### config.mk
export PLATFORM = ihp-sg13g2
export DESIGN_NAME = seq_alu
export DESIGN_NICKNAME = d
export VERILOG_FILES = /design/src/rtl/seq_alu.sv
export SDC_FILE = /design/constraint.sdc
export NUM_CORES = 1
export LEC_CHECK = 0
export ABC_AREA = 1
export BUFFER_PORTS_ARGS = -buffer_cell sg13g2_buf_2
export CAP_MARGIN = 20
export CORE_ASPECT_RATIO = 1.2
export CORE_MARGIN = 25
export CORE_UTILIZATION = 45
export DETAILED_ROUTE_END_ITERATION = 7
export GPL_ROUTABILITY_DRIVEN = 0
export PLACE_DENSITY = 0.64
export REMOVE_ABC_BUFFERS = 1
export SETUP_SLACK_MARGIN = 0.2
export SLEW_MARGIN = 20
export SYNTH_ARGS = -nofsm -noshare
export SYNTH_HDL_FRONTEND = slang
export SYNTH_SLANG_ARGS = --single-unit
### constraint.sdc
create_clock -name clk -period 10.95 [get_ports clk]
set_input_delay 0.5475 -clock clk [delete_from_list [all_inputs] [get_ports clk]]
set_output_delay 0.5475 -clock clk [all_outputs]
set_load 0.01 [all_outputs]
### src/rtl/seq_alu.sv
// Registered ALU with iterative shift-add multiply and restoring divide.
// Single-cycle ops update C/zero; mul/div deliver results through HI/LO.
module seq_alu #(
    parameter int WIDTH = 32
) (
    input  logic             clk,
    input  logic             reset,
    input  logic             start,
    input  logic [3:0]       ALUOp,
    input  logic [WIDTH-1:0] A,
    input  logic [WIDTH-1:0] B,
    output logic [WIDTH-1:0] C,
    output logic [WIDTH-1:0] HI,
    output logic [WIDTH-1:0] LO,
    output logic             zero,
    output logic             busy,
    output logic             done
);
    localparam int SHW = $clog2(WIDTH);
    localparam logic [SHW-1:0] LAST = SHW'(WIDTH - 1);

    typedef enum logic [1:0] {IDLE, MUL, DIV, FIX} state_t;

    state_t             state_q, state_d;
    logic [2*WIDTH-1:0] acc_q, acc_d;
    logic [WIDTH-1:0]   opb_q, opb_d;
    logic [SHW-1:0]     cnt_q, cnt_d;
    logic               is_div_q, is_div_d;
    logic               neg_q, neg_d;
    logic               rneg_q, rneg_d;
    logic [WIDTH-1:0]   c_q, c_d;
    logic               zero_q, zero_d;
    logic [WIDTH-1:0]   hi_q, hi_d;
    logic [WIDTH-1:0]   lo_q, lo_d;
    logic               done_q, done_d;

    logic [SHW-1:0]     shamt;
    logic [WIDTH-1:0]   alu_res;
    logic               sgn_op, sign_a, sign_b;
    logic [WIDTH-1:0]   abs_a, abs_b;
    logic [WIDTH:0]     mul_sum;
    logic [WIDTH:0]     trial, diff;
    logic               geq;
    logic [2*WIDTH-1:0] prod_fix;
    logic [WIDTH-1:0]   q_fix, r_fix;

    always_comb begin
        shamt   = B[SHW-1:0];
        alu_res = '0;
        case (ALUOp)
            4'd0:    alu_res = A + B;
            4'd1:    alu_res = A - B;
            4'd2:    alu_res = A & B;
            4'd3:    alu_res = A | B;
            4'd4:    alu_res = A >> shamt;
            4'd5:    alu_res = $signed(A) >>> shamt;
            4'd6:    alu_res = A ^ B;
            4'd7:    alu_res = {{(WIDTH-1){1'b0}}, (A < B)};
            default: alu_res = '0;
        endcase
    end

    // Odd mul/div op codes are the signed variants
    always_comb begin
        sgn_op = ALUOp[0];
        sign_a = sgn_op & A[WIDTH-1];
        sign_b = sgn_op & B[WIDTH-1];
        abs_a  = sign_a ? -A : A;
        abs_b  = sign_b ? -B : B;
    end

    // acc holds {partial product, remaining multiplier} or {remainder, dividend/quotient}
    always_comb begin
        mul_sum  = {1'b0, acc_q[2*WIDTH-1:WIDTH]} + {1'b0, (acc_q[0] ? opb_q : {WIDTH{1'b0}})};
        trial    = acc_q[2*WIDTH-1:WIDTH-1];
        diff     = trial - {1'b0, opb_q};
        geq      = ~diff[WIDTH];
        prod_fix = neg_q ? -acc_q : acc_q;
        q_fix    = neg_q ? -acc_q[WIDTH-1:0] : acc_q[WIDTH-1:0];
        r_fix    = rneg_q ? -acc_q[2*WIDTH-1:WIDTH] : acc_q[2*WIDTH-1:WIDTH];
    end

    always_comb begin
        state_d  = state_q;
        acc_d    = acc_q;
        opb_d    = opb_q;
        cnt_d    = cnt_q;
        is_div_d = is_div_q;
        neg_d    = neg_q;
        rneg_d   = rneg_q;
        c_d      = c_q;
        zero_d   = zero_q;
        hi_d     = hi_q;
        lo_d     = lo_q;
        done_d   = 1'b0;
        case (state_q)
            IDLE: begin
                if (start) begin
                    if (!ALUOp[3] || ALUOp[2]) begin
                        c_d    = alu_res;
                        zero_d = (alu_res == '0);
                        done_d = 1'b1;
                    end else if (ALUOp[1] && (B == '0)) begin
                        hi_d   = A;
                        lo_d   = '1;
                        done_d = 1'b1;
                    end else begin
                        is_div_d = ALUOp[1];
                        acc_d    = {{WIDTH{1'b0}}, (ALUOp[1] ? abs_a : abs_b)};
                        opb_d    = ALUOp[1] ? abs_b : abs_a;
                        neg_d    = sign_a ^ sign_b;
                        rneg_d   = sign_a;
                        cnt_d    = '0;
                        state_d  = ALUOp[1] ? DIV : MUL;
                    end
                end
            end
            MUL: begin
                acc_d = {mul_sum, acc_q[WIDTH-1:1]};
                cnt_d = cnt_q + SHW'(1);
                if (cnt_q == LAST) state_d = FIX;
            end
            DIV: begin
                acc_d = {(geq ? diff[WIDTH-1:0] : trial[WIDTH-1:0]), acc_q[WIDTH-2:0], geq};
                cnt_d = cnt_q + SHW'(1);
                if (cnt_q == LAST) state_d = FIX;
            end
            FIX: begin
                if (is_div_q) begin
                    hi_d = r_fix;
                    lo_d = q_fix;
                end else begin
                    {hi_d, lo_d} = prod_fix;
                end
                done_d  = 1'b1;
                state_d = IDLE;
            end
            default: state_d = IDLE;
        endcase
    end

    always_ff @(posedge clk or posedge reset) begin
        if (reset) begin
            state_q  <= IDLE;
            acc_q    <= '0;
            opb_q    <= '0;
            cnt_q    <= '0;
            is_div_q <= 1'b0;
            neg_q    <= 1'b0;
            rneg_q   <= 1'b0;
            c_q      <= '0;
            zero_q   <= 1'b1;
            hi_q     <= '0;
            lo_q     <= '0;
            done_q   <= 1'b0;
        end else begin
            state_q  <= state_d;
            acc_q    <= acc_d;
            opb_q    <= opb_d;
            cnt_q    <= cnt_d;
            is_div_q <= is_div_d;
            neg_q    <= neg_d;
            rneg_q   <= rneg_d;
            c_q      <= c_d;
            zero_q   <= zero_d;
            hi_q     <= hi_d;
            lo_q     <= lo_d;
            done_q   <= done_d;
        end
    end

    assign C    = c_q;
    assign HI   = hi_q;
    assign LO   = lo_q;
    assign zero = zero_q;
    assign busy = (state_q != IDLE);
    assign done = done_q;

endmodule
==> results.tsv, run 1 <==
metric	value	unit
row count	83	
Vias per Instance	6.68	
r2r setup slk	6.47	ns
Ys Warns	1	
max-cap check violation count	0	
Yosys top cell by area	dfrbpq_1	
Ant. Diodes	0	
clk sinks	204	
FILL cells	5316	
first-pass GRT wire length	157000	um
Initial Util	0.455	
DR vias	23900	
Clock Latency Late Sink	0.27	ns
CP peak stage delay	0.22	ns
Highest Clock Rate	0.203	GHz
final max-slew violation count	0	
Total GRT Usage	0.118	
Hold-fix buffers, CTS	0	
register area share after synthesis	0.266	
largest net degree at the start of global routing	9	
Comb pwr share	0.486	
Worst Path Required	11.09	ns
Max stage delay cell, worst path	buf_1	
crit path capture	acc_q[54]	
Mapped Cells	3399	
reg2reg end	acc_q[39]	
CP Capture Type	flip-flop	
Netlist Area Pre-Place	0.0376	mm2
number of distinct library cells after synthesis	36	
Levels on crit path	36	
post-CTS setup buffer count	0	
Leak	2790	nW
DR DRC count	0	
Max Used Layer	Metal5	
Tot Pwr	0.00474	W
Yosys top cell area share	0.266	
Clock power frac	0.144	
Worst Skew	0.00956	ns
proportion of layout cells with a drive suffix above 1	0.0712	
GR Overflow Total	0	
Avg Cell Area, Syn	11.1	um2
startpoint types	input pin	
detailed placement HPWL	89500	um
Routed Antenna Nets	0	
Starting DRT DRC Count	1786	
IO Port Bufs	169	
DRT Pass-1 Iters	5	
RR Startpoint	acc_q[31]	
worst reg-to-reg path cell count	43	
DR WL/cell	29.7	um
status	finished, final reports clean	
PwrDens	119	mW/mm2
fin crit share	0.451	
Routed Metal4 length	9700	um
DRT Metal2 WL	49200	um
WP data arrival	5.08	ns
Critical Path Fanout Max	8	
Sw Ratio	0.402	
flop and latch count out of synthesis	204	
CTS buffer count	31	
Metal3 routed WL	47000	um
Clock Path Buffers	3	
Slew Limit Headroom	0.737	
Crit Path Class	input pin to flip-flop	
worst IR drop on VDD	5060	uV
clk slew on worst S/H paths	0.03	ns
DIE WIDTH	314	um
Worst Max-Slew Pin Slew	0.661	ns
Routed WL	106000	um
max-fanout violation count	0	
CTS root buffer	buf_16	
hold-critical path depth	2	
type of the worst min-delay path	flip-flop to flip-flop	
final setup fails	0	
vias in the first global route	22400	
WP buf/inv	8	
initial antenna violation count	0	
Final #Nets	3638	
synth top area cells	dfrbpq_1, nand2_1, o21ai_1	
final hold vios	0	
PostCTS Resize Cnt	0	
die height	367	um
CP Launch Point	B[1]	
H-tree lvl count	2	
switching power	0.00191	W
Final min period	4.94	ns
CP delay by family, top	simple AND/OR/NAND/NOR gates	
TritonCTS clock tree	built	
Die ar.	0.115	mm2
Area growth syn-to-layout	6.14	%
IO Pins	170	
Setup TNS	0	ns
core area	0.0825	mm2
internal power	0.00284	W
RSZ-0062 raised after global routing	no	
Taps Inserted	0	
sequential share of power	0.370	
==> sequential cells by signal (all words and copies together) (netlist names) <==
signal / flops
HI: 32
done: 1
LO: 32
neg_q: 1
acc_q: 64
cnt_q: 5
is_div_q: 1
state_q: 2
zero: 1
C: 32
opb_q: 32
rneg_q: 1
==> per-layer routing <==
metal	vias to the layer above	GRT usage
Metal5	-	0
Metal4	29	0.0140
Metal3	1157	0.185
Metal2	11000	0.284
Metal1	11600	-
==> layout make-up <==
cell class	instances	area (um2)	area share
clock buffers	33	1500	0.0375
flip-flops and latches	204	9990	0.251
repair buffers	412	3300	0.0827
inverters	387	2170	0.0544
clock inverters	1	10.9	0.000273
multi-input cells	2531	22900	0.575
==> Yosys cell counts <==
master,instances
xnor2_1,114
inv_1,373
mux2_1,31
a21o_1,27
nor3_1,56
nor2_1,328
nor2_2,15
or3_1,1
buf_8,8
nor2b_1,49
nor2b_2,4
dfrbpq_1,204
nor3_2,3
buf_2,30
a21oi_1,370
inv_4,7
a22oi_1,96
nand2b_1,72
nand2_1,628
xor2_1,8
and3_2,1
inv_2,6
nand3_1,224
nor4_1,14
nand3b_1,36
nand2_2,11
a221oi_1,14
and3_1,29
and2_1,9
inv_8,1
a21oi_2,3
buf_1,210
buf_16,3
buf_4,26
o21ai_1,373
nand4_1,15
==> worst min-delay path by stage <==
stage | slack (ns) | start | end
5_1_grt | 0.30 | LO[4] | LO[4]
3_3_place_gp | 0.28 | LO[22] | LO[22]
2_1_floorplan | 0.27 | cnt_q[4] | cnt_q[4]
4_1_cts | 0.29 | LO[0] | LO[0]
3_5_place_dp | 0.28 | LO[0] | LO[0]
6_report | 0.29 | LO[19] | LO[19]
==> per-stage QoR <==
step | util | area (um2) | worst slack, ns | hold WS [ns] | std cells
global placement | 0.465 | 38400 | 5.87 | 0.280 | 3534
finish | 0.483 | 39900 | 6.01 | 0.287 | 3568
detailed placement | 0.465 | 38400 | 5.82 | 0.283 | 3534
global route | 0.483 | 39900 | 5.56 | 0.302 | 3568
floorplan | - | 35100 | 6.67 | 0.274 | 3122
CTS | 0.483 | 39900 | 6.11 | 0.291 | 3568
==> power groups by stage <==
stage                     combinational (W)  sequential (W)  clock (W)
after floorplan                     0.00149         0.00176          0
final                               0.00231         0.00175   0.000682
after detailed placement            0.00228         0.00176          0
after CTS                           0.00229         0.00176   0.000685
after global routing                0.00256         0.00179   0.000711
after global placement              0.00224         0.00176          0
==> kinds of logic (layout without fill, tap and decap cells) <==
group | Yosys count | in the layout | share of synthesized area
DFF | 204 | 204 | 0.266
and+or+nand+nor | 1495 | 1495 | 0.325
AOI/OAI and AO/OA | 883 | 883 | 0.223
buffers and inverters | 664 | 833 | 0.124
xor gates and xnor gates | 122 | 122 | 0.0471
muxes | 31 | 31 | 0.0150
==> worst min-delay path: cells and delay by family (launching register included) <==
kind            cells  cell delay [ns]
compound gates      1             0.05
flops               1             0.17
buf+inv             1             0.03
==> placed cells by master, fill, tap and decap left out <==
cell type	instances
and3_1	29
nand2_1	628
nor3_1	56
mux2_1	31
buf_2	169
a22oi_1	96
buf_16	33
nand3b_1	36
and3_2	1
dfrbpq_1	204
inv_8	1
inv_1	373
xor2_1	8
nand2_2	11
nor2_2	15
nor3_2	3
nand3_1	224
a21o_1	27
nand2b_1	72
nor2b_1	49
nor4_1	14
xnor2_1	114
inv_4	8
or3_1	1
o21ai_1	373
nand4_1	15
a21oi_2	3
a221oi_1	14
and2_1	9
inv_2	6
nor2b_2	4
buf_1	243
nor2_1	328
a21oi_1	370
Power figures use the tool's default switching activity.
==> run 2, diff against run 1 <==
PLACE_DENSITY = 0.67   (was 0.64)
clock period = 4.3 ns   (was 10.95 ns; I/O delays follow)
==> results.tsv, run 2 (synthesis gave the netlist of run 1 again) <==
metric	value	unit	change
internal power	0.00740	W	+160%
core area	0.0825	mm2	unchanged
vias in the first global route	22100		-1.3%
Worst Path Required	4.44	ns	-6.65 ns
Worst Skew	0.0161	ns	+0.00656 ns
Critical Path Fanout Max	3		-5
Worst Max-Slew Pin Slew	0.501	ns	-0.159 ns
DRT Metal2 WL	50100	um	+1.7%
commonest non-fill, non-tap cell in the layout	nand2_1		
Sw Ratio	0.399		-0.00310
CP Launch Point	acc_q[1]		
Routed Antenna Nets	0		unchanged
IO Pins	170		unchanged
setup ws final	0.0591	ns	-5.95 ns
die height	367	um	unchanged
CTS buffer count	31		unchanged
Total GRT Usage	0.118		about the same
clk slew on worst S/H paths	0.02	ns	about the same
startpoint types	flip-flop		
Initial Util	0.455		unchanged
CTS root buffer	buf_16		
CP Capture Type	flip-flop		
clk sinks	204		unchanged
worst IR drop on VDD	15700	uV	+210%
Hold-fix buffers, CTS	0		unchanged
detailed placement HPWL	88200	um	-1.5%
status	finished, final reports clean		
row count	83		unchanged
Max stage delay cell, worst path	dfrbpq_2		
first-pass GRT wire length	156000	um	-0.74%
Routed Metal4 length	9520	um	-1.8%
final max-slew violation count	0		unchanged
Clock Latency Late Sink	0.27	ns	about the same
Final #Nets	3745		+2.9%
H-tree lvl count	2		unchanged
non-filler cells, final	3675		+3.0%
Vias per Instance	6.49		-3.0%
most frequent cells in the layout	nand2_1, o21ai_1, inv_1, a21oi_1, nor2_1		
DRT Pass-1 Iters	5		unchanged
Taps Inserted	0		unchanged
worst reg-to-reg path cell count	47		+9.3%
DR vias	23800		-0.071%
RSZ-0062 raised after global routing	yes		
Clock power frac	0.141		-0.003
fin crit share	0.986		
RR Startpoint	acc_q[1]		
IO Port Bufs	169		unchanged
DR DRC count	0		unchanged
r2r setup slk	0.06	ns	-6.41 ns
CP peak stage delay	0.18	ns	-0.04 ns
Routed WL	106000	um	+0.20%
type of the worst min-delay path	input pin to flip-flop		
most used cell, CP	buf_2		
Clock Path Buffers	3		unchanged
Area growth syn-to-layout	8.99	%	
PwrDens	301	mW/mm2	+150%
Reg with most FFs	acc_q		
largest net degree at the start of global routing	9		unchanged
Metal3 routed WL	46600	um	-0.76%
Ant. Diodes	0		unchanged
WP data arrival	4.38	ns	-0.70 ns
Crit Path Class	flip-flop to flip-flop		
max-cap check violation count	0		unchanged
Comb pwr share	0.497		+0.011
initial antenna violation count	0		unchanged
Starting DRT DRC Count	2077		+16%
GR Overflow Total	0		unchanged
Max Used Layer	Metal5		
DR WL/cell	28.9	um	-2.7%
Leak	2730	nW	-2.3%
switching power	0.00491	W	+160%
Setup WS pre-CTS	0.111	ns	-5.71 ns
Slew Limit Headroom	0.800		+0.0635
reg2reg end	LO[27]		
final setup fails	0		unchanged
max-fanout violation count	0		unchanged
Highest Clock Rate	0.236	GHz	
Die ar.	0.115	mm2	unchanged
placed insts	3556		+0.62%
crit path capture	LO[27]		
final hold vios	0		unchanged
max reg flops	64		unchanged
proportion of layout cells with a drive suffix above 1	0.0901		+0.0189
DIE WIDTH	314	um	unchanged
TritonCTS clock tree	built		
sequential share of power	0.361		-0.009
Final min period	4.24	ns	
-- run 2: per-layer routing --
| layer | global-route usage | up-vias |
|---|---|---|
| Metal1 | - | 11800 |
| Metal4 | 0.0120 | 12 |
| Metal2 | 0.286 | 10900 |
| Metal5 | 0 | - |
| Metal3 | 0.185 | 1103 |
-- run 2: per-stage QoR --
stage / power [W] / instance area, um2 / utilization / hold WS [ns] / setup TNS (ns)
detailed placement: 0.0104 / 38700 / 0.468 / 0.284 / 0
global placement: 0.0103 / 38700 / 0.468 / 0.281 / 0
CTS: 0.0121 / 40300 / 0.489 / 0.190 / 0
finish: 0.0123 / 41000 / 0.496 / 0.240 / 0
floorplan: 0.00825 / 35100 / - / 0.274 / 0
global route: 0.0132 / 41000 / 0.496 / 0.191 / -0.144
-- run 2: power by group through the flow --
stage	Sequential (W)	Clock [W]	Combinational [W]
final	0.00445	0.00174	0.00612
after global routing	0.00454	0.00182	0.00682
after CTS	0.00445	0.00175	0.00594
after detailed placement	0.00446	0	0.00590
after global placement	0.00446	0	0.00584
after floorplan	0.00447	0	0.00378
-- run 2: final cells by class --
| cell class | count | area (um2) |
|---|---|---|
| Fill cell | 5327 | 41600 |
| Inverter | 387 | 2180 |
| Sequential cell | 204 | 10000 |
| Clock inverter | 1 | 10.9 |
| Timing Repair Buffer | 519 | 4250 |
| Clock buffer | 33 | 1500 |
| Multi-Input combinational cell | 2531 | 23000 |
-- run 2: worst min path at each step --
stage,start,end,slack (ns),depth (start not counted)
after global routing,ALUOp[0],neg_q,0.19,3
after detailed placement,LO[24],LO[24],0.28,2
after floorplan,cnt_q[4],cnt_q[4],0.27,2
final,ALUOp[0],neg_q,0.24,3
after CTS,ALUOp[0],neg_q,0.19,3
after global placement,LO[20],LO[20],0.28,2
-- run 2: timing repair --
action                     4_1_cts  5_1_grt
setup buffers                   24       61
gates resized for setup          0       56
pin swaps                        4       22
setup endpoints to repair        4       72
-- run 2: critical path, delay by kind of cell (launching register included) --
kind                   cells  cell delay (ns)
and+or+nand+nor           21             2.14
AOI/OAI and AO/OA          1             0.08
DFF                        1             0.18
buffers and inverters     25             1.69
==> run 3, diff against run 2 <==
CORE_ASPECT_RATIO = 1.25   (was 1.2)
PLACE_DENSITY = 0.71   (was 0.67)
==> results.tsv, run 3 (synthesis gave the netlist of run 1 again) <==
metric	value	unit	change
H-tree lvl count	2		unchanged
DR DRC count	0		unchanged
Final #Nets	3810		+1.7%
Clock Latency Late Sink	0.27	ns	about the same
clk sinks	204		unchanged
TritonCTS clock tree	built		
Finished Cell Area	0.0414	mm2	+1.1%
CTS root buffer	buf_16		
Final min period	4.58	ns	+0.336 ns
DR WL/cell	28.5	um	-1.3%
final hold vios	0		unchanged
DRT Metal2 WL	48900	um	-2.3%
type of the worst min-delay path	input pin to flip-flop		
Worst Path Required	4.43	ns	about the same
Max stage delay cell, worst path	dfrbpq_2		
Starting DRT DRC Count	2164		+4.2%
Reg with most FFs	acc_q		
first-pass GRT wire length	155000	um	-0.85%
Hold-fix buffers, CTS	0		unchanged
Initial Util	0.454		-0.00161
max-cap check violation count	0		unchanged
worst reg-to-reg path cell count	57		+21%
Routed Antenna Nets	0		unchanged
Total GRT Usage	0.116		-0.00185
Setup WS pre-CTS	0.0471	ns	-0.0635 ns
PwrDens	297	mW/mm2	-1.0%
commonest non-fill, non-tap cell in the layout	nand2_1		
Critical Path Fanout Max	4		+1
CP peak stage delay	0.19	ns	about the same
worst IR drop on VDD	10400	uV	-34%
die height	373	um	+1.8%
hold-critical path depth	3		unchanged
DRT Pass-1 Iters	7		+2
row count	85		+2.4%
Placed Area	0.0387	mm2	unchanged
Area growth syn-to-layout	10.2	%	
Vias per Instance	6.59		+1.6%
Clock Path Buffers	3		unchanged
most used cell, CP	buf_1		
Metal3 routed WL	46000	um	-1.2%
failing checks	negative setup slack		
Highest Clock Rate	0.218	GHz	-7.3%
Slew Limit Headroom	0.787		-0.0131
largest net degree at the start of global routing	9		unchanged
Routed WL	107000	um	+0.42%
clk slew on worst S/H paths	0.02	ns	about the same
setup ws final	-0.277	ns	-0.336 ns
Taps Inserted	0		unchanged
most frequent cells in the layout	nand2_1, o21ai_1, inv_1, buf_1, a21oi_1		
Setup TNS	-0.436	ns	-0.436 ns
Leak	2740	nW	+0.71%
GR Overflow Total	0		unchanged
Die ar.	0.115	mm2	about the same
initial antenna violation count	0		unchanged
RSZ-0062 raised after global routing	yes		
fin crit share	1.06		+0.0781
CP Capture Type	flip-flop		
final setup fails	2		+2
proportion of layout cells with a drive suffix above 1	0.0872		-0.00290
core area	0.0828	mm2	+0.35%
WP data arrival	4.70	ns	+0.32 ns
Crit Path Class	flip-flop to flip-flop		
detailed placement HPWL	86900	um	-1.5%
IO Pins	170		unchanged
DR vias	24700		+3.4%
Worst Skew	0.0154	ns	-0.000678 ns
final max-slew violation count	0		unchanged
DIE WIDTH	308	um	-1.7%
CTS buffer count	31		unchanged
IO Port Bufs	169		unchanged
status	finished, violations left		
max-fanout violation count	0		unchanged
startpoint types	flip-flop		
Ant. Diodes	0		unchanged
vias in the first global route	22100		+0.21%
max reg flops	64		unchanged
Worst Max-Slew Pin Slew	0.534	ns	+0.0329 ns
Routed Metal4 length	11600	um	+22%
==> run 3: cell types whose count changed in the layout (fill, tap and decap cells not counted), sizes merged <==
cell,previous run,this run
buf,552,617
==> run 3: path summary, 6_finish.rpt <==
kind	slack, ns	startpoint	endpoint
min in group asynchronous	0.45	reset	C[27]
worst max register to register	-0.28	acc_q[1]	LO[5]
worst min register to register	0.29	LO[7]	LO[7]
worst max-delay path	-0.28	acc_q[1]	LO[5]
max in group asynchronous	2.89	reset	HI[3]
worst min-delay path	0.21	ALUOp[0]	neg_q
==> run 3: stage by stage <==
step                utilization  std cells  total power, W  hold WS [ns]
finish                    0.500       3740          0.0123         0.211
global placement          0.467       3558          0.0103         0.279
global route              0.500       3740          0.0131         0.172
floorplan                     -       3122         0.00825         0.274
detailed placement        0.467       3558          0.0103         0.282
CTS                       0.489       3632          0.0121         0.164
==> run 3: critical path: cells and delay by family (launching register included) <==
kind / cells / cell delay, ns
and+or+nand+nor: 5 / 0.43
buffers and inverters: 51 / 3.75
AOI/OAI and AO/OA: 1 / 0.07
DFF: 1 / 0.19
==> run 3: layer usage <==
| layer | share of wire | up-vias | GRT usage |
|---|---|---|---|
| Metal3 | 0.43 | 1381 | 0.181 |
| Metal2 | 0.46 | 11300 | 0.283 |
| Metal5 | 0.0016 | - | 0.0000601 |
| Metal1 | - | 12000 | - |
| Metal4 | 0.11 | 28 | 0.0120 |
==> run 3: area by class of cell <==
cell class | count | area, um2
Fill cell | 5201 | 41400
Multi-Input combinational cell | 2531 | 23000
Sequential cell | 204 | 10000
Timing Repair Buffer | 584 | 4720
Inverter | 387 | 2170
Clock buffer | 33 | 1500
Clock inverter | 1 | 10.9
==> run 3: power by group <==
group          internal (W)  switching, W
Sequential          0.00393      0.000540
Combinational       0.00235       0.00378
Clock               0.00112      0.000603
==> run 3: what timing repair did <==
item,CTS,global route
endpoints found under the setup margin,6,112
setup buffers,40,108
resized for setup,1,54
pin swaps,5,25
